This run uses the ASAP7 PDK with modified .lib files. The gates' delay, capacitance and power values were changed, so the results differ from those of the original ASAP7. The other PDK files (.lef, .gds, wire RC) are unchanged.

### src/rtl/fetch_ctrl.sv
// Instruction-fetch sequencer: next-PC selection, single-outstanding imem handshake,
// one-entry decode buffer and squash of responses made stale by a redirect.
module fetch_ctrl #(
   parameter logic [31:0] RESET_ADDR = 32'h0000_0000
) (
   input  logic        clk,
   input  logic        i_rst,
   input  logic [31:0] i_pc,
   output logic [31:0] o_next_pc,
   input  logic        i_stall,
   input  logic        i_redirect,
   input  logic [31:0] i_redirect_pc,
   output logic        o_imem_req,
   output logic [31:0] o_imem_addr,
   input  logic        i_imem_gnt,
   input  logic        i_imem_rvalid,
   input  logic [31:0] i_imem_rdata,
   output logic        o_inst_valid,
   output logic [31:0] o_inst,
   output logic [31:0] o_inst_pc,
   output logic        o_fault
);

   typedef enum logic [1:0] {StIdle, StReq, StWait, StFault} state_t;

   state_t      r_state;
   state_t      w_state_nxt;
   logic        r_squash;
   logic        w_squash_nxt;
   logic        r_fault_pend;
   logic        w_fault_pend_nxt;
   logic [31:0] r_req_addr;
   logic        r_inst_valid;
   logic [31:0] r_inst;
   logic [31:0] r_inst_pc;
   logic        r_fault;

   logic w_free;
   logic w_misalign;
   logic w_req;
   logic w_gnt;
   logic w_rsp;
   logic w_capture;

   assign w_free     = !r_inst_valid || !i_stall;
   assign w_misalign = (i_redirect_pc[1:0] != 2'b00);
   assign w_req      = (r_state == StReq) && w_free;
   assign w_gnt      = w_req && i_imem_gnt;
   assign w_rsp      = (r_state == StWait) && i_imem_rvalid;
   // A response coinciding with a redirect belongs to the wrong path.
   assign w_capture  = w_rsp && !r_squash && !i_redirect;

   always_comb begin
      w_state_nxt      = r_state;
      w_squash_nxt     = r_squash;
      w_fault_pend_nxt = r_fault_pend;
      unique case (r_state)
         StIdle:  w_state_nxt = StReq;
         StReq:   if (w_gnt) w_state_nxt = StWait;
         StWait: begin
            if (w_rsp) begin
               w_squash_nxt     = 1'b0;
               w_fault_pend_nxt = 1'b0;
               w_state_nxt      = r_fault_pend ? StFault : StReq;
            end
         end
         StFault: w_state_nxt = StFault;
         default: w_state_nxt = StIdle;
      endcase

      if (i_redirect) begin
         if (r_state == StFault) begin
            if (!w_misalign) w_state_nxt = StReq;
         end else begin
            // Any request still in flight after this cycle must be drained and dropped.
            w_squash_nxt     = ((r_state == StWait) && !i_imem_rvalid) || w_gnt;
            w_fault_pend_nxt = w_squash_nxt && w_misalign;
            if (w_squash_nxt)    w_state_nxt = StWait;
            else if (w_misalign) w_state_nxt = StFault;
            else                 w_state_nxt = StReq;
         end
      end
   end

   always_comb begin
      o_next_pc = i_pc;
      if (i_rst)           o_next_pc = RESET_ADDR;
      else if (i_redirect) o_next_pc = i_redirect_pc;
      else if (w_gnt)      o_next_pc = i_pc + 32'd4;
   end

   always_ff @(posedge clk) begin
      if (i_rst) begin
         r_state      <= StIdle;
         r_squash     <= 1'b0;
         r_fault_pend <= 1'b0;
         r_req_addr   <= 32'h0000_0000;
         r_inst_valid <= 1'b0;
         r_inst       <= 32'h0000_0013;
         r_inst_pc    <= 32'h0000_0000;
         r_fault      <= 1'b0;
      end else begin
         r_state      <= w_state_nxt;
         r_squash     <= w_squash_nxt;
         r_fault_pend <= w_fault_pend_nxt;
         r_fault      <= i_redirect && w_misalign;
         if (w_gnt) r_req_addr <= i_pc;
         if (i_redirect && (r_state != StFault)) begin
            r_inst_valid <= 1'b0;
         end else if (w_capture) begin
            r_inst_valid <= 1'b1;
            r_inst       <= i_imem_rdata;
            r_inst_pc    <= r_req_addr;
         end else if (r_inst_valid && !i_stall) begin
            r_inst_valid <= 1'b0;
         end
      end
   end

   assign o_imem_req   = w_req;
   assign o_imem_addr  = i_pc;
   assign o_inst_valid = r_inst_valid;
   assign o_inst       = r_inst;
   assign o_inst_pc    = r_inst_pc;
   assign o_fault      = r_fault;

endmodule

### config.mk
export PLATFORM = asap7
export DESIGN_NAME = fetch_ctrl
export DESIGN_NICKNAME = d
export VERILOG_FILES = /design/src/rtl/fetch_ctrl.sv
export SDC_FILE = /design/constraint.sdc
export NUM_CORES = 1
export LEC_CHECK = 0
export BUFFER_PORTS_ARGS = -buffer_cell BUFx2_ASAP7_75t_R
export CORE_UTILIZATION = 40
export CORNER = TC
export CTS_CLUSTER_DIAMETER = 30
export DETAILED_ROUTE_END_ITERATION = 7
export GPL_TIMING_DRIVEN = 0
export PLACE_DENSITY = 0.66
export REMOVE_ABC_BUFFERS = 1
export SETUP_SLACK_MARGIN = 10.0
export SLEW_MARGIN = 20
export SYNTH_ARGS = -nofsm -noshare
export SYNTH_HDL_FRONTEND = slang
export SYNTH_SLANG_ARGS = --single-unit
export TC_NLDM_LIB_FILES = /design/modified/asap7sc7p5t_AO_RVT_TT_nldm_211120.lib /design/modified/asap7sc7p5t_INVBUF_RVT_TT_nldm_220122.lib /design/modified/asap7sc7p5t_OA_RVT_TT_nldm_211120.lib /design/modified/asap7sc7p5t_SIMPLE_RVT_TT_nldm_211120.lib /design/modified/asap7sc7p5t_SEQ_RVT_TT_nldm_220123.lib
export TNS_END_PERCENT = 10
### constraint.sdc
# times in ps, capacitances in fF
create_clock -name clk -period 550 [get_ports clk]
set_input_delay 110 -clock clk [delete_from_list [all_inputs] [get_ports clk]]
set_output_delay 110 -clock clk [all_outputs]
set_load 0.5 [all_outputs]
### asap7_excerpts/config.mk
# From asap7/config.mk (excerpt)
# The design's config.mk overrides what is set with ?=.
export DONT_USE_CELLS          = *x1p*_ASAP7* *xp*_ASAP7*
export DONT_USE_CELLS          += SDF* ICG*
export MIN_ROUTING_LAYER       ?= M2
export MIN_CLK_ROUTING_LAYER   ?= M4
export MAX_ROUTING_LAYER       ?= M7
### asap7_excerpts/tech.lef
# From asap7/lef/asap7_tech_1x_201209.lef (excerpt)
LAYER M2
  TYPE ROUTING ;
  DIRECTION HORIZONTAL ;
  WIDTH 0.018 ;
  PITCH 0.045 0.036 ;
END M2
LAYER M3
  TYPE ROUTING ;
  DIRECTION VERTICAL ;
  PITCH 0.036 ;
  WIDTH 0.018 ;
END M3
LAYER M4
  TYPE ROUTING ;
  DIRECTION HORIZONTAL ;
  PITCH 0.048 ;
  WIDTH 0.024 ;
END M4
LAYER M5
  TYPE ROUTING ;
  DIRECTION VERTICAL ;
  PITCH 0.048 ;
  WIDTH 0.024 ;
END M5
LAYER M6
  TYPE ROUTING ;
  DIRECTION HORIZONTAL ;
  PITCH 0.064 ;
  WIDTH 0.032 ;
END M6
LAYER M7
  TYPE ROUTING ;
  DIRECTION VERTICAL ;
  PITCH 0.064 ;
  WIDTH 0.032 ;
  TYPE ROUTING ;
  DIRECTION VERTICAL ;
END M7
# From asap7/lef/asap7sc7p5t_28_R_1x_220121a.lef (excerpt)
SITE asap7sc7p5t
  CLASS CORE ;
  SIZE 0.054 BY 0.270 ;
END asap7sc7p5t
### asap7_excerpts/setRC.tcl
# From asap7/setRC.tcl (excerpt)
# Resistance in kohm and capacitance in fF, per um of wire. Final timing uses extracted values instead.
set_layer_rc -layer M2 -resistance 4.62311E-02 -capacitance 1.84542E-01
set_layer_rc -layer M3 -resistance 3.63251E-02 -capacitance 1.53955E-01
set_layer_rc -layer M4 -resistance 2.03083E-02 -capacitance 1.89434E-01
set_layer_rc -layer M5 -resistance 1.93005E-02 -capacitance 1.71593E-01
set_layer_rc -layer M6 -resistance 1.18619E-02 -capacitance 1.76146E-01
set_layer_rc -layer M7 -resistance 1.25311E-02 -capacitance 1.47030E-01
set_wire_rc -signal -resistance 3.23151E-02 -capacitance 1.73323E-01
set_wire_rc -clock -resistance 5.13971E-02 -capacitance 1.44549E-01
### asap7_excerpts/modified/cells.lib
/* modified .lib: these are not the original PDK's values */
/* An excerpt, not the whole library; the values are the modified ones that the flow read. Cells:
   for some kinds of gate, the type with the most total area after synthesis (run 1). It also covers
   part of the worst setup path after synthesis (run 1). Some of that path's arcs have their delay
   table, with only the index points near the path's slews and loads. Where several tables fit an
   arc's edges, the slowest sets its delay; tables that set no delay on this path are left out.
   Further tables are examples, with their first few index points only. Units and nominal
   conditions, the same in each file, are given once. Everything else is left out. */
/* /design/modified/asap7sc7p5t_AO_RVT_TT_nldm_211120.lib (modified) */
library (asap7sc7p5t_AO_RVT_TT_nldm_211120) {
  delay_model : table_lookup;
  capacitive_load_unit (1,ff);
  leakage_power_unit : "1pW";
  time_unit : "1ps";
  voltage_unit : "1V";
  nom_voltage : 0.7;
  lu_table_template (delay_template_7x7_x1) {
    variable_1 : input_net_transition;
    variable_2 : total_output_net_capacitance;
  }
  cell (AO221x1_ASAP7_75t_R) {
    area : 0.1458;
    leakage_power () {
      value : 111.427;
    }
    pin (Y) {
      direction : output;
      function : "(A1 * A2) + (B1 * B2) + (C)";
      timing () {
        related_pin : "C";
        timing_sense : positive_unate;
        timing_type : combinational;
        when : "(A1 * !A2 * !B1 * !B2)";
        cell_rise (delay_template_7x7_x1) {
          index_1 ("10, 20, 40");
          index_2 ("0.72, 1.44");
          values ( \
            "18.7576, 21.8725", \
            "21.9845, 25.0836", \
            "27.3736, 30.5287" \
          );
        }
      }
    }
    pin (A1) {
      direction : input;
      capacitance : 0.405843;
    }
    pin (A2) {
      direction : input;
      capacitance : 0.376341;
    }
    pin (B1) {
      direction : input;
      capacitance : 0.445339;
    }
    pin (B2) {
      direction : input;
      capacitance : 0.41706;
    }
    pin (C) {
      direction : input;
      capacitance : 0.414226;
    }
  }
}
/* /design/modified/asap7sc7p5t_INVBUF_RVT_TT_nldm_220122.lib (modified) */
library (asap7sc7p5t_INVBUF_RVT_TT_nldm_211120) {
  lu_table_template (delay_template_7x7_x1) {
    variable_1 : input_net_transition;
    variable_2 : total_output_net_capacitance;
  }
  power_lut_template (power_template_7x7_x1) {
    variable_1 : input_transition_time;
    variable_2 : total_output_net_capacitance;
  }
  cell (BUFx2_ASAP7_75t_R) {
    area : 0.0729;
    leakage_power () {
      value : 200.546;
    }
    pin (Y) {
      direction : output;
      function : "A";
      timing () {
        related_pin : "A";
        timing_sense : positive_unate;
        timing_type : combinational;
        cell_rise (delay_template_7x7_x1) {
          index_1 ("5, 10, 20, 40");
          index_2 ("1.44, 2.88, 5.76, 11.52");
          values ( \
            "20.7383, 24.7986, 32.1152, 46.1227", \
            "22.9152, 26.8902, 34.3409, 48.265", \
            "26.8713, 30.8731, 38.1575, 52.0783", \
            "33.4312, 37.5584, 44.9187, 58.899" \
          );
        }
      }
      internal_power () {
        related_pin : "A";
        rise_power (power_template_7x7_x1) {
          index_1 ("5, 10, 20");
          index_2 ("1.44, 2.88");
          values ( \
            "0.218979, 0.229451", \
            "0.214386, 0.223989", \
            "0.204827, 0.210957" \
          );
        }
      }
    }
    pin (A) {
      direction : input;
      capacitance : 0.550307;
    }
  }
  cell (INVx1_ASAP7_75t_R) {
    area : 0.04374;
    leakage_power () {
      value : 99.2481;
    }
    pin (Y) {
      direction : output;
      function : "!A";
      timing () {
        related_pin : "A";
        timing_sense : negative_unate;
        timing_type : combinational;
        cell_rise (delay_template_7x7_x1) {
          index_1 ("5, 10, 20");
          index_2 ("0.72, 1.44, 2.88");
          values ( \
            "9.9463, 14.1714, 22.4287", \
            "12.5271, 16.7269, 24.9306", \
            "16.6942, 21.9868, 30.477" \
          );
        }
      }
    }
    pin (A) {
      direction : input;
      capacitance : 0.483544;
    }
  }
}
/* /design/modified/asap7sc7p5t_OA_RVT_TT_nldm_211120.lib (modified) */
library (asap7sc7p5t_OA_RVT_TT_nldm_211120) {
  lu_table_template (delay_template_7x7_x1) {
    variable_1 : input_net_transition;
    variable_2 : total_output_net_capacitance;
  }
  power_lut_template (power_template_7x7_x1) {
    variable_1 : input_transition_time;
    variable_2 : total_output_net_capacitance;
  }
  cell (OA211x2_ASAP7_75t_R) {
    area : 0.11664;
    leakage_power () {
      value : 313.723;
    }
    pin (Y) {
      direction : output;
      function : "(A1 * B * C) + (A2 * B * C)";
      timing () {
        related_pin : "A1";
        timing_sense : positive_unate;
        timing_type : combinational;
        cell_rise (delay_template_7x7_x1) {
          index_1 ("5, 10, 20");
          index_2 ("1.44, 2.88, 5.76");
          values ( \
            "21.6208, 25.0617, 30.8065", \
            "22.7789, 26.224, 31.9621", \
            "25.3226, 28.7553, 34.4764" \
          );
        }
      }
      internal_power () {
        related_pin : "C";
        when : "(!A1 * A2 * B)";
        rise_power (power_template_7x7_x1) {
          index_1 ("5, 10, 20");
          index_2 ("1.44, 2.88, 5.76");
          values ( \
            "0.284624, 0.293973, 0.305918", \
            "0.281642, 0.291202, 0.303968", \
            "0.279519, 0.288346, 0.300344" \
          );
        }
      }
    }
    pin (A1) {
      direction : input;
      capacitance : 0.380712;
    }
    pin (A2) {
      direction : input;
      capacitance : 0.403188;
    }
    pin (B) {
      direction : input;
      capacitance : 0.307173;
    }
    pin (C) {
      direction : input;
      capacitance : 0.315474;
    }
  }
}
/* /design/modified/asap7sc7p5t_SIMPLE_RVT_TT_nldm_211120.lib (modified) */
library (asap7sc7p5t_SIMPLE_RVT_TT_nldm_211120) {
  lu_table_template (delay_template_7x7_x1) {
    variable_1 : input_net_transition;
    variable_2 : total_output_net_capacitance;
  }
  cell (AND3x1_ASAP7_75t_R) {
    area : 0.08748;
    pin (Y) {
      direction : output;
      function : "(A * B * C)";
      timing () {
        related_pin : "C";
        timing_sense : positive_unate;
        timing_type : combinational;
        cell_rise (delay_template_7x7_x1) {
          index_1 ("5, 10, 20");
          index_2 ("0.72, 1.44, 2.88");
          values ( \
            "27.7289, 32.1899, 39.8882", \
            "28.8984, 33.3518, 41.0405", \
            "30.9826, 35.4243, 43.0944" \
          );
        }
      }
    }
    pin (A) {
      direction : input;
      capacitance : 0.460009;
    }
    pin (B) {
      direction : input;
      capacitance : 0.431352;
    }
    pin (C) {
      direction : input;
      capacitance : 0.430786;
    }
  }
  cell (AND5x1_ASAP7_75t_R) {
    area : 0.11664;
    leakage_power () {
      value : 96.2431;
    }
    pin (Y) {
      direction : output;
      function : "(A * B * C * D * E)";
      timing () {
        related_pin : "E";
        timing_sense : positive_unate;
        timing_type : combinational;
        cell_rise (delay_template_7x7_x1) {
          index_1 ("20, 40, 80");
          index_2 ("5.76, 11.52");
          values ( \
            "75.218, 103.225", \
            "78.2557, 106.284", \
            "83.115, 111.203" \
          );
        }
      }
    }
    pin (A) {
      direction : input;
      capacitance : 0.402054;
    }
    pin (B) {
      direction : input;
      capacitance : 0.364776;
    }
    pin (C) {
      direction : input;
      capacitance : 0.364053;
    }
    pin (D) {
      direction : input;
      capacitance : 0.365175;
    }
    pin (E) {
      direction : input;
      capacitance : 0.393919;
    }
  }
  cell (NAND2x1_ASAP7_75t_R) {
    area : 0.08748;
    leakage_power () {
      value : 96.7096;
    }
    pin (Y) {
      direction : output;
      function : "(!A) + (!B)";
      timing () {
        related_pin : "A";
        timing_sense : negative_unate;
        timing_type : combinational;
        cell_rise (delay_template_7x7_x1) {
          index_1 ("5, 10, 20");
          index_2 ("0.72, 1.44");
          values ( \
            "14.0091, 18.0108", \
            "16.3249, 20.4579", \
            "21.2634, 25.3186" \
          );
        }
      }
    }
    pin (A) {
      direction : input;
      capacitance : 0.940674;
    }
    pin (B) {
      direction : input;
      capacitance : 0.940814;
    }
  }
  cell (NOR2x1_ASAP7_75t_R) {
    area : 0.08748;
    leakage_power () {
      value : 77.139;
    }
    pin (Y) {
      direction : output;
      function : "(!A * !B)";
      timing () {
        related_pin : "A";
        timing_sense : negative_unate;
        timing_type : combinational;
        cell_rise (delay_template_7x7_x1) {
          index_1 ("5, 10, 20");
          index_2 ("0.72, 1.44, 2.88");
          values ( \
            "11.2054, 14.5927, 21.2658", \
            "13.0207, 16.4348, 23.1426", \
            "15.903, 19.702, 26.4458" \
          );
        }
      }
    }
    pin (A) {
      direction : input;
      capacitance : 1.07146;
    }
    pin (B) {
      direction : input;
      capacitance : 1.08838;
    }
  }
  cell (OR2x2_ASAP7_75t_R) {
    area : 0.08748;
    leakage_power () {
      value : 192.238;
    }
    pin (Y) {
      direction : output;
      function : "(A) + (B)";
      timing () {
        related_pin : "A";
        timing_sense : positive_unate;
        timing_type : combinational;
        cell_rise (delay_template_7x7_x1) {
          index_1 ("5, 10");
          index_2 ("1.44, 2.88");
          values ( \
            "26.1661, 30.9373", \
            "28.6611, 33.4548" \
          );
        }
      }
    }
    pin (A) {
      direction : input;
      capacitance : 0.547254;
    }
    pin (B) {
      direction : input;
      capacitance : 0.562425;
    }
  }
  cell (XOR2x2_ASAP7_75t_R) {
    area : 0.16038;
    leakage_power () {
      value : 270.403;
    }
    pin (Y) {
      direction : output;
      function : "(A * !B) + (!A * B)";
      timing () {
        related_pin : "A";
        timing_sense : positive_unate;
        timing_type : combinational;
        when : "!B";
        cell_rise (delay_template_7x7_x1) {
          index_1 ("5, 10");
          index_2 ("1.44, 2.88");
          values ( \
            "34.044, 39.8178", \
            "35.8269, 41.5966" \
          );
        }
      }
    }
    pin (A) {
      direction : input;
      capacitance : 0.948462;
    }
    pin (B) {
      direction : input;
      capacitance : 1.00119;
    }
  }
}
/* /design/modified/asap7sc7p5t_SEQ_RVT_TT_nldm_220123.lib (modified) */
library (asap7sc7p5t_SEQ_RVT_TT_nldm_220123) {
  lu_table_template (delay_template_7x7) {
    variable_1 : input_net_transition;
    variable_2 : total_output_net_capacitance;
  }
  power_lut_template (passive_power_template_7x1) {
    variable_1 : input_transition_time;
  }
  cell (DFFHQNx1_ASAP7_75t_R) {
    area : 0.2916;
    leakage_power () {
      value : 459.474;
    }
    pin (QN) {
      direction : output;
      function : "IQN";
      timing () {
        related_pin : "CLK";
        timing_sense : non_unate;
        timing_type : rising_edge;
        cell_rise (delay_template_7x7) {
          index_1 ("5, 10, 20");
          index_2 ("0.72, 1.44");
          values ( \
            "70.7973, 78.1553", \
            "73.4031, 80.7694", \
            "78.3231, 85.6916" \
          );
        }
      }
    }
    pin (CLK) {
      direction : input;
      capacitance : 0.488978;
      internal_power () {
        when : "(!D * !QN)";
        fall_power (passive_power_template_7x1) {
          index_1 ("5, 10, 20");
          values ( \
            "0.682866, 0.678782, 0.671762" \
          );
        }
      }
    }
    pin (D) {
      direction : input;
      capacitance : 0.575587;
    }
    ff (IQN,IQNN) {
      clocked_on : "CLK";
      next_state : "!D";
    }
  }
}
# results with the modified .lib
## Word-level counts from Yosys, hierarchy flattened

Cells that the tools add are included.

| storage, ports and cells | value |
|---|---|
| bits in registers | 102 |
| bits of input ports | 102 |
| output and inout port bits | 131 |
| word-level logic and storage cells | 58 |

| operators by class | value |
|---|---|
| add/subtract/negate cells | 1 |
| equal/unequal tests | 4 |
| multiplexer cells | 22 |
| bitwise logic cells | 1 |
| reduce and logical (&&, ||, !) cells | 22 |

Operators with widths:

| kind | number |
|---|---|
| $mux 32 | 3 |
| $add 32x3->32 const B | 1 |
| $mux 2 | 8 |
| $logic_and 1x1->1 | 10 |
| $mux 1 | 10 |
| $pmux 2 s4 | 1 |
| $logic_not 1->1 | 5 |
| $eq 2x2->1 const B | 2 |
| $reduce_bool 2->1 | 2 |
| $eq 2x1->1 const B | 1 |
| $logic_not 2->1 | 1 |
| $logic_or 1x1->1 | 2 |
| $ne 2x2->1 const B | 1 |
| $reduce_and 2->1 | 1 |
| $reduce_or 2->1 | 1 |
| $not 1->1 | 1 |

## Logic depth before layout (Yosys ltp)

Gate-level depths: netlist (run 1).

| depth | value |
|---|---|
| depth in word-level cells | 9 |
| mapped depth | 9 |
| mapped depth without buffers | 5 |

## Least setup slack after synthesis (run 1)

No wires, ideal clock.

| timing | value |
|---|---|
| path kind | input port to output port |
| from | input i_imem_gnt |
| to | output o_next_pc[21] |
| data arrival time | 328.9 ps |
| data required time | 440.0 ps |
| path slack | 111.1 ps |
| cell stages on the path | 7 |
| buffers on the path | 3 |
| cells stage by stage | AND3x1 -> BUFx2 -> AND4x1 -> BUFx3 -> AND5x1 -> AO221x1 -> BUFx2 |

| on the way | value |
|---|---|
| cells in the longest elaborated chain, start to end | 4 |

Ends and longest elaborated chain:

| item | line | RTL |
|---|---|---|
| start: declaration | 15 | `input logic i_imem_gnt,` |
| $logic_and 1x1->1 | 48 | `assign w_gnt = w_req && i_imem_gnt;` |
| $mux 32 | 89 | `else if (w_gnt) o_next_pc = i_pc + 32'd4;` |
| $mux 32 | 88 | `else if (i_redirect) o_next_pc = i_redirect_pc;` |
| $mux 32 | 87 | `if (i_rst) o_next_pc = RESET_ADDR;` |
| end: declaration | 9 | `output logic [31:0] o_next_pc,` |

Every way passes these cells.

## Worst setup path after layout (run 1)

| timing | value |
|---|---|
| from | register r_state[0] |
| to | output o_next_pc[29] |

| on the way | value |
|---|---|
| cells in the longest elaborated chain, start to end | 6 |

Ends and longest elaborated chain:

| item | line | RTL |
|---|---|---|
| start: declaration | 26 | `state_t r_state;` |
| start signal: assignment | 94 | `r_state <= StIdle;` |
| start signal: assignment | 103 | `r_state <= w_state_nxt;` |
| $eq 2x1->1 | 47 | `assign w_req = (r_state == StReq) && w_free;` |
| $logic_and 1x1->1 | 47 |  |
| $logic_and 1x1->1 | 48 |  |
| $mux 32 | 89 |  |
| $mux 32 | 88 |  |
| $mux 32 | 87 |  |

Every way passes these cells.

## The excerpt's cells in the synthesized netlist (run 1)

Cells by type:

| cell | number | area of all instances (µm²) |
|---|---|---|
| DFFHQNx1 | 102 | 29.743 |
| OA211x2 | 95 | 11.081 |
| BUFx2 | 148 | 10.789 |
| NAND2x1 | 83 | 7.261 |
| INVx1 | 95 | 4.155 |
| OR2x2 | 32 | 2.799 |
| AND5x1 | 19 | 2.216 |
| AND3x1 | 18 | 1.575 |
| AO221x1 | 10 | 1.458 |
| XOR2x2 | 7 | 1.123 |
| NOR2x1 | 8 | 0.700 |
| other types (22) | 149 | 15.630 |
| total | 766 | 88.530 |

## Worst setup path after synthesis (run 1), arc by arc

No wires, ideal clock.

| launch | value |
|---|---|
| path kind | input port to output port |
| input arrival | 110.0 ps |

Arc by arc:

| cell | timing arc | edges | slew at the input (ps) | fanout | output load (fF) | cell delay (ps) |
|---|---|---|---|---|---|---|
| AND3x1 | C -> Y | rise -> rise | 0.0 | 1 | 0.55 | 25.5 |
| BUFx2 | A -> Y | rise -> rise | 13.6 | 9 | 4.62 | 32.8 |
| AND4x1 | D -> Y | rise -> rise | 29.2 | 1 | 0.65 | 39.1 |
| BUFx3 | A -> Y | rise -> rise | 17.0 | 7 | 5.12 | 30.3 |
| AND5x1 | E -> Y | rise -> rise | 23.3 | 1 | 0.41 | 49.7 |
| AO221x1 | C -> Y | rise -> rise | 17.7 | 1 | 0.55 | 20.5 |
| BUFx2 | A -> Y | rise -> rise | 11.8 | 1 | 0.50 | 21.0 |

| at the end point | value |
|---|---|
| data arrival time | 328.9 ps |
| data required time | 440.0 ps |
| path slack | 111.1 ps |

# results with the modified .lib
==> flow_metrics.py, run 1 <==
metrics = {
    "sta": {
        "fin_crit_ps": 530,
        "slew_headroom": 0.658,
        "finalSetupViolations": 0,
        "tightest_slew_ps": 109,
        "max_freq_ghz": 1.89,
        "tns_ps": 0,
        "skew_ps": 7.24,
        "grt_setup_unrepaired": "true",
        "report.final.hold_viol_count": 0,
        "slew_violations": 0,
        "min_period_over_period": 0.963,
        "setup_slack_ps": 20.2,
    },
    "global_routing": {
        "grt_use_total": 0.0863,
        "grt_pass1_wl_um": 3130,
        "grt_max_degree": 41,
        "first_global_vias": 6081,
        "grt-ovfl-total": 0,
    },
    "worst_setup_path": {
        "cp.required_ps": 440,
        "r2r_end": "o_inst_pc[28]$_SDFFE_PP0P_",
        "crit_type": "reg2out",
        "path_max_fanout": 7,
        "worst_path_max_delay_cell": "DFFHQNx1",
        "slowest_delay_ps": 91,
        "cp_cell_sequence": "INVx1 > OA211x2 > AND4x2 > AND5x1 > OR3x1 > BUFx2",
        "end_kind": "output pin",
        "cp-start-kind": "flop",
        "rr_startpoint": "r_state[1]$_SDFF_PP0_",
        "rr_worst_depth": 10,
        "r2r_slack_ps": 81,
        "cp.arrival_ps": 420,
    },
    "worst_hold_path": {
        "holdPathStages": 2,
        "holdPathEnd": "o_fault$_SDFF_PP0_",
        "hold_start": "i_redirect_pc[0]",
        "hold_path_class": "in2reg",
    },
    "power_and_ir_drop": {
        "ir_worst_vdd_mv": 1.51,
        "total_power_uw": 552,
        "pwr-share-clk": 0.283,
        "p_switching_uw": 132,
        "p_sw_frac": 0.239,
        "p_leak_uw": 0.158,
        "p_comb_frac": 0.204,
        "internal_power_uw": 420,
        "p_per_area_nw_per_um2": 5470,
        "pwr-share-seq": 0.514,
    },
    "floorplan": {
        "rows": 54,
        "pin_count": 233,
        "dieWidth_um": 16.9,
        "dieArea_um2": 285,
        "core-area_um2": 217,
        "die_h_um": 16.9,
        "initial_utilization": 0.409,
    },
    "clock_network": {
        "cts_sinks": 102,
        "cts_buffers": 9,
        "clk_latency_ps": 85,
        "cts_buffer_depth": 2,
        "clock-root-buffer": "BUFx4",
        "path_clk_slew_ps": 39,
        "cts_tree": "done",
        "htree_levels": 3,
    },
    "logic_synthesis": {
        "ys_types": 33,
        "synthCells": 766,
        "synth_top_area_cell": "DFFHQNx1",
        "yosys_warnings": 1,
        "syn-cell-area_um2": 88.5,
        "synthArstFlopShare": 0,
        "synth_top_area_share": 0.336,
        "synth_area_leaders": "DFFHQNx1 (34%), OA211x2 (13%), BUFx2 (12%)",
        "postSynthRegisterBits": 102,
        "synth.most_common_cell": "BUFx2",
        "syn_area_per_cell_um2": 0.116,
        "ys.flop_type": "DFFHQNx1",
        "ys_seq_area_frac": 0.336,
        "netlist_top_cells_count": "BUFx2 (148), DFFHQNx1 (102), INVx1 (95), OA211x2 (95), NAND2x1 (83)",
    },
    "place": {
        "post-place-ws_ps": 5.28,
        "gp_congestion": 0.534,
        "dpl.hpwl_um": 1580,
        "portBuffers": 232,
        "place_area_um2": 97.2,
        "dp.cells": 941,
    },
    "layout": {
        "drive_gt1_frac": 0.531,
        "stdcell_count": 968,
        "nFillCells": 1184,
        "antennaDiodeCount": 0,
        "finish.net_count": 958,
        "fin_area_um2": 101,
        "area_delta_synth_final_pct": 14.0,
    },
    "route": {
        "detail-route-antenna-nets": 0,
        "dr_total_vias": 6755,
        "dr.pass1.iters": 4,
        "drt_iter0_markers": 196,
        "viasPerCell": 6.98,
        "routed_wl_um": 2120,
        "wl_per_cell_um": 2.19,
        "drc": 0,
    },
    "job": {
        "cap_violations": 0,
    },
    "outcome": {
        "outcome": "finished, final reports clean",
    },
}
-- cell families (layout without fill, tap and decap cells) --
group | Yosys count | count (layout) | share of synthesized area
XOR/XNOR | 10 | 10 | 0.0183
AO/OA/AOI/OAI | 151 | 152 | 0.200
flip-flops | 102 | 102 | 0.336
buffers and inverters | 281 | 373 | 0.212
AND/OR/NAND/NOR | 222 | 223 | 0.234
-- metal layers --
| layer | wire length [um] | GRT usage | up-vias |
|---|---|---|---|
| M6 | 0 | 0 | 2 |
| M4 | 252 | 0.0403 | 141 |
| M5 | 126 | 0.0342 | 2 |
| M1 | - | - | 2628 |
| M3 | 929 | 0.157 | 448 |
| M2 | 808 | 0.194 | 3534 |
| M7 | 0 | 0 | - |
-- cells in the final DEF, fill, tap and decap left out, types with 2 or more instances in the layout --
master	count
AND3x2	2
XNOR2x2	2
OR3x1	13
AND2x4	2
NOR2x1	8
XOR2x2	7
BUFx3	10
BUFx6f	12
INVx1	94
AND2x2	21
DFFHQNx1	102
OA21x2	13
BUFx4f	2
INVx2	2
INVx11	2
OAI21x1	2
AOI21x1	8
AND4x1	19
BUFx2	232
AO21x1	7
OA211x2	96
NAND2x1	83
AND3x1	17
AO221x1	10
BUFx12f	3
AND5x1	19
NAND3x1	2
AO22x1	8
BUFx4	9
INVx3	2
OR2x2	32
AO32x1	7
-- flip-flops by register name, summed over array words and instances, names as in the netlist --
| name | flops |
|---|---|
| r_req_addr | 32 |
| r_state | 2 |
| o_inst | 32 |
| o_inst_pc | 32 |
| o_fault | 1 |
| o_inst_valid | 1 |
| r_squash | 1 |
| r_fault_pend | 1 |
-- worst max-delay path: cells and delay by family, from the launching register on --
kind	cells	cell delay (ps)
DFF	1	91
buffers and inverters	2	57
AOI/OAI and AO/OA	1	40
and+or+nand+nor	3	146
-- repair_timing --
action                     CTS  global route
pin swaps                    3             2
setup endpoints to repair   16            10
setup buffers                3             7
gates resized for setup      3             1
cloned                       1             1
hold buffers                 0             0
-- worst max-delay path by stage --
stage / cells after the start / to / from / slack, ps
after global placement: 6 / o_next_pc[28] / i_rst / -294
after global routing: 5 / o_next_pc[27] / r_state[1]$_SDFF_PP0_ / 4
final: 6 / o_next_pc[29] / r_state[0]$_SDFF_PP0_ / 20
after floorplan: 4 / o_next_pc[13] / i_rst / -29
after CTS: 6 / o_next_pc[2] / r_state[1]$_SDFF_PP0_ / 8
after detailed placement: 6 / o_next_pc[28] / i_rst / 5
-- cell type report --
class	count	area, um^2	area share
repair buffers	261	21.0	0.208
flip-flops and latches	102	29.7	0.295
well taps	108	3.15	0.0312
multi-input cells	385	40.3	0.399
inverters	97	4.30	0.0426
clock buffers	10	1.36	0.0134
clock inverters	5	1.09	0.0108
-- power by group through the flow --
stage          combinational [uW]  clock (uW)  sequential, uW
2_1_floorplan                61.6           0             295
3_3_place_gp                  110           0             296
3_5_place_dp                  109           0             296
4_1_cts                       110         158             284
5_1_grt                       118         165             284
6_report                      112         156             284
-- stage by stage --
step,hold WS [ps],utilization
floorplan,90.9,-
global placement,93.1,0.434
detailed placement,92.9,0.449
CTS,30.8,0.463
global route,27.1,0.466
finish,33.7,0.466
No activity file was read; power rests on OpenSTA's default activity.
==> run 2: changes to the inputs <==
Settings changed: ABC_AREA from default to 1, PLACE_DENSITY 0.66 to 0.67.
# results with the modified .lib
==> flow_metrics.py, run 2 <==
metrics = {
    "place": {
        "post-place-ws_ps": -87.8,
        "dpl.hpwl_um": 1680,
        "place_area_um2": 101,
        "gp_congestion": 0.564,
        "portBuffers": 232,
        "dp.cells": 986,
    },
    "floorplan": {
        "pin_count": 233,
        "die_h_um": 16.5,
        "rows": 53,
        "dieWidth_um": 16.5,
        "dieArea_um2": 273,
        "initial_utilization": 0.407,
        "core-area_um2": 207,
    },
    "route": {
        "dr_total_vias": 6793,
        "wl_per_cell_um": 2.12,
        "dr_wl_m4_um": 270,
        "dr.pass1.iters": 4,
        "viasPerCell": 6.71,
        "routed_wl_um": 2150,
        "m3_length_um": 933,
        "detail-route-antenna-nets": 0,
        "wl_m2_um": 827,
        "drt_iter0_markers": 157,
        "drc": 0,
    },
    "global_routing": {
        "grt_pass1_wl_um": 3260,
        "grt_use_total": 0.0947,
        "grt-ovfl-total": 0,
        "first_global_vias": 6361,
        "grt_max_degree": 49,
    },
    "logic_synthesis": {
        "synth.most_common_cell": "INVx1",
        "synthCells": 722,
        "syn-cell-area_um2": 84.4,
        "ys_types": 27,
        "ys.flop_type": "DFFHQNx1",
        "synth_area_leaders": "DFFHQNx1 (35%), OA21x2 (9.7%), BUFx2 (7.1%)",
        "yosys_warnings": 1,
        "ys_seq_area_frac": 0.353,
        "syn_area_per_cell_um2": 0.117,
        "netlist_top_cells_count": "INVx1 (104), DFFHQNx1 (102), BUFx2 (82), OA21x2 (80), AO21x1 (66)",
        "postSynthRegisterBits": 102,
        "synth_top_area_cell": "DFFHQNx1",
        "synth_top_area_share": 0.353,
        "synthArstFlopShare": 0,
    },
    "clock_network": {
        "cts_sinks": 102,
        "cts_buffers": 9,
        "cts_buffer_depth": 2,
        "htree_levels": 3,
        "cts_tree": "done",
        "clk_latency_ps": 86,
        "path_clk_slew_ps": 38,
        "clock-root-buffer": "BUFx4",
    },
    "layout": {
        "finish.net_count": 1006,
        "fin_area_um2": 105,
        "stdcell_count": 1013,
        "area_delta_synth_final_pct": 24.7,
        "mostFrequentLayoutCells": "BUFx2 (222), INVx1 (103), DFFHQNx1 (102)",
        "drive_gt1_frac": 0.452,
        "nFillCells": 1133,
        "antennaDiodeCount": 0,
        "layout_commonest_cell": "BUFx2",
    },
    "worst_setup_path": {
        "rr_startpoint": "r_state[1]$_SDFF_PP0_",
        "path_max_fanout": 7,
        "slowest_delay_ps": 95,
        "cp.arrival_ps": 436,
        "cp_num_buf_inv": 4,
        "cp_cell_sequence": "INVx2 > NAND2x1 > AOI211x1 > BUFx3 > BUFx6f > NAND2x2 > NOR2x2 > OA21x2 > AO22x1 > BUFx3",
        "cp.required_ps": 440,
        "crit_top_cell": "BUFx3",
        "critPathTopFamily": "buffers and inverters",
        "worst_path_max_delay_cell": "DFFHQNx1",
        "timing.critical_path.from": "r_state[0]$_SDFF_PP0_",
        "crit_type": "reg2out",
        "cp-start-kind": "flop",
        "end_kind": "output pin",
    },
    "sta": {
        "setup_slack_ps": 4.29,
        "slew_violations": 0,
        "report.final.hold_viol_count": 0,
        "slew_headroom": 0.608,
        "tightest_slew_ps": 125,
        "fin_crit_ps": 546,
        "grt_setup_unrepaired": "true",
        "min_period_over_period": 0.992,
        "finalSetupViolations": 0,
        "skew_ps": 8.23,
        "max_freq_ghz": 1.83,
    },
    "power_and_ir_drop": {
        "p_per_area_nw_per_um2": 5200,
        "ir_worst_vdd_mv": 1.82,
        "p_leak_uw": 0.159,
    },
    "job": {
        "cap_violations": 0,
    },
    "worst_hold_path": {
        "hold_path_class": "in2reg",
        "hold_start": "i_imem_rdata[11]",
    },
    "outcome": {
        "outcome": "finished, final reports clean",
    },
}
-- run 2: logic make-up (layout without fill, tap and decap cells) --
family	after synthesis	count (layout)	share of synthesized area
DFF	102	102	0.353
AOI/OAI and AO/OA	258	258	0.325
and+or+nand+nor	162	162	0.183
buffers and inverters	199	384	0.137
xor gates and xnor gates	1	1	0.00207
-- run 2: final timing paths --
kind	slack [ps]	cells after the start	to
setup / recovery	4	10	o_next_pc[9]
hold / removal	29	2	o_inst[11]$_SDFFE_PP0P_
setup reg to reg	29	11	o_inst_pc[8]$_SDFFE_PP0P_
hold reg to reg	69	1	r_req_addr[31]$_SDFFE_PP0P_
-- run 2: what timing repair did --
item,in CTS,in global routing
pin swaps,7,12
setup buffers,10,3
endpoints found under the setup margin,29,31
hold buffers,0,0
gates resized for setup,8,16
-- run 2: layout make-up --
cell class	count	area, um^2	area share
inverters	109	5.16	0.0490
clock inverters	4	0.860	0.00817
multi-input cells	421	43.8	0.417
flip-flops and latches	102	29.7	0.283
repair buffers	261	21.2	0.201
well taps	106	3.09	0.0294
clock buffers	10	1.36	0.0129
-- run 2: power by group --
group	internal, uW	switching (uW)
registers	278	5.43
clock network	66.3	78.4
logic	71.3	47.7
total	416	131
-- run 2: layer usage --
metal / vias to the layer above / global-route usage
M1: 2689 / -
M2: 3537 / 0.218
M3: 437 / 0.175
M4: 128 / 0.0383
M5: 2 / 0.0339
M6: 0 / 0
M7: - / 0
-- run 2: worst reg2reg max path, stage delays in order, from the launching register on --
cell	delay, ps
DFFHQNx1	104
INVx2	36
AND3x1	40
INVx1	26
NOR2x1	40
BUFx6f	39
BUFx6f	34
BUFx6f	30
BUFx6f	36
CKINVDCx8	26
BUFx24	46
AOI21x1	44
-- run 2: per-stage QoR --
| stage | hold slack [ps] | setup TNS [ps] | util | power [uW] |
|---|---|---|---|---|
| 2_1_floorplan | 69.4 | -5216 | - | 360 |
| 3_3_place_gp | 71.2 | -29325 | 0.472 | 409 |
| 3_5_place_dp | 71.8 | -783 | 0.486 | 412 |
| 4_1_cts | 26.8 | 0 | 0.503 | 549 |
| 5_1_grt | 22.1 | -64.7 | 0.508 | 562 |
| 6_report | 29.2 | 0 | 0.508 | 547 |
==> run 3: changes to the inputs <==
Settings changed: BUFFER_PORTS_ARGS -buffer_cell BUFx2_ASAP7_75t_R to default, DONT_BUFFER_PORTS from default to 1, PLACE_DENSITY 0.67 to default.
# results with the modified .lib
==> flow_metrics.py, run 3 (synthesis gave the netlist of run 2 again) <==
metrics = {
    "outcome": {
        "outcome": "finished, final reports clean",
    },
    "place": {
        "place_area_um2": 83.5,
        "portBuffers": 0,
        "dpl.hpwl_um": 1590,
        "gp_congestion": 0.553,
    },
    "sta": {
        "min_period_over_period": 0.958,
        "finalSetupViolations": 0,
        "report.final.hold_viol_count": 0,
        "grt_setup_unrepaired": "true",
        "skew_ps": 5.75,
        "fin_crit_ps": 527,
        "max_freq_ghz": 1.90,
        "tns_ps": 0,
        "slew_headroom": 0.702,
        "slew_violations": 0,
        "tightest_slew_ps": 95.2,
    },
    "floorplan": {
        "die_h_um": 16.5,
        "pin_count": 233,
        "initial_utilization": 0.407,
        "dieArea_um2": 273,
        "core-area_um2": 207,
        "rows": 53,
        "dieWidth_um": 16.5,
    },
    "clock_network": {
        "cts_buffers": 9,
        "clk_latency_ps": 84,
        "cts_hold_buf": 0,
        "htree_levels": 3,
        "cts_tree": "done",
        "path_clk_slew_ps": 37,
        "cts_sinks": 102,
        "cts_buffer_depth": 2,
        "clock-root-buffer": "BUFx4",
    },
    "route": {
        "drt_iter0_markers": 97,
        "wl_per_cell_um": 2.62,
        "dr_wl_m4_um": 286,
        "m3_length_um": 899,
        "wl_m2_um": 742,
        "drc": 0,
        "viasPerCell": 7.49,
        "dr_total_vias": 5840,
        "detail-route-antenna-nets": 0,
        "dr.pass1.iters": 2,
        "routed_wl_um": 2040,
    },
    "power_and_ir_drop": {
        "ir_worst_vdd_mv": 1.24,
        "p_per_area_nw_per_um2": 5590,
        "p_leak_uw": 0.126,
    },
    "worst_setup_path": {
        "cp-start-kind": "flop",
        "end_kind": "output pin",
        "slowest_delay_ps": 96,
        "cp_cell_sequence": "INVx2 > NAND2x1 > AOI211x1 > BUFx6f > BUFx6f > NAND2x2 > BUFx6f > NOR2x1 > AND2x2 > OAI21x1 > OAI21x1",
        "cp.arrival_ps": 417,
        "worst_path_max_delay_cell": "DFFHQNx1",
        "path_max_fanout": 5,
        "cp.required_ps": 440,
        "crit_type": "reg2out",
        "crit_top_cell": "BUFx6f",
    },
    "layout": {
        "area_delta_synth_final_pct": 2.82,
        "finish.net_count": 772,
        "antennaDiodeCount": 0,
        "fin_area_um2": 86.7,
        "drive_gt1_frac": 0.252,
        "nFillCells": 1045,
        "mostFrequentLayoutCells": "INVx1 (102), DFFHQNx1 (102), OA21x2 (80)",
    },
    "global_routing": {
        "grt_max_degree": 48,
        "grt_pass1_wl_um": 2980,
        "grt-ovfl-total": 0,
        "grt_use_total": 0.0887,
        "first_global_vias": 5437,
    },
    "job": {
        "cap_violations": 0,
    },
    "worst_hold_path": {
        "hold_path_class": "in2reg",
    },
}
run 3: repair_timing:
item,4_1_cts,5_1_grt
gates cloned,0,1
pin swaps,4,4
endpoints found under the hold margin,0,0
resized for setup,4,1
setup buffers,8,3
endpoints found under the setup margin,24,9
run 3: area by class of cell:
| class | instances | area (um^2) | share of cell area |
|---|---|---|---|
| Multi-Input combinational cell | 421 | 43.3 | 0.499 |
| Sequential cell | 102 | 29.7 | 0.343 |
| Inverter | 109 | 4.94 | 0.0570 |
| Timing Repair Buffer | 27 | 3.78 | 0.0435 |
| Tap cell | 106 | 3.09 | 0.0356 |
| Clock inverter | 6 | 0.948 | 0.0109 |
| Clock buffer | 9 | 0.919 | 0.0106 |
run 3: routing by layer:
metal / part of all wire / vias up / global-route usage
M1: - / 2226 / -
M2: 0.36 / 3059 / 0.184
M3: 0.44 / 418 / 0.170
M4: 0.14 / 137 / 0.0504
M5: 0.056 / 0 / 0.0324
M6: 0 / 0 / 0
M7: 0 / - / 0
run 3: power by group:
part | switching (uW) | internal (uW) | total (uW)
clock network | 77.8 | 45.1 | 123
registers | 5.48 | 278 | 284
logic | 33.1 | 44.9 | 78.0
run 3: critical path: cells and delay by family, from the launching register on:
| kind | cells | cell delay, ps |
|---|---|---|
| buffers and inverters | 4 | 109 |
| AOI/OAI and AO/OA | 3 | 43 |
| and+or+nand+nor | 4 | 81 |
| DFF | 1 | 96 |
run 3: worst paths after layout:
path / from / to / slack, ps / cells after the start
worst max register to register: r_state[1]$_SDFF_PP0_ / o_inst_pc[25]$_SDFFE_PP0P_ / 67 / 9
worst min register to register: r_req_addr[18]$_SDFFE_PP0P_ / r_req_addr[18]$_SDFFE_PP0P_ / 69 / 1
worst max-delay path: r_state[0]$_SDFF_PP0_ / o_next_pc[30] / 23 / 11
worst min-delay path: i_rst / r_req_addr[2]$_SDFFE_PP0P_ / 6 / 1
run 3: through the flow:
step	total power, uW	std cells	utilization	hold slack [ps]	setup slack [ps]
2_1_floorplan	360	632	-	69.4	-84.9
3_3_place_gp	369	738	0.390	71.2	-280
3_5_place_dp	372	753	0.403	71.7	-35.4
4_1_cts	487	774	0.415	5.12	14.8
5_1_grt	499	780	0.419	0.818	8.08
6_report	485	780	0.419	5.92	23.3
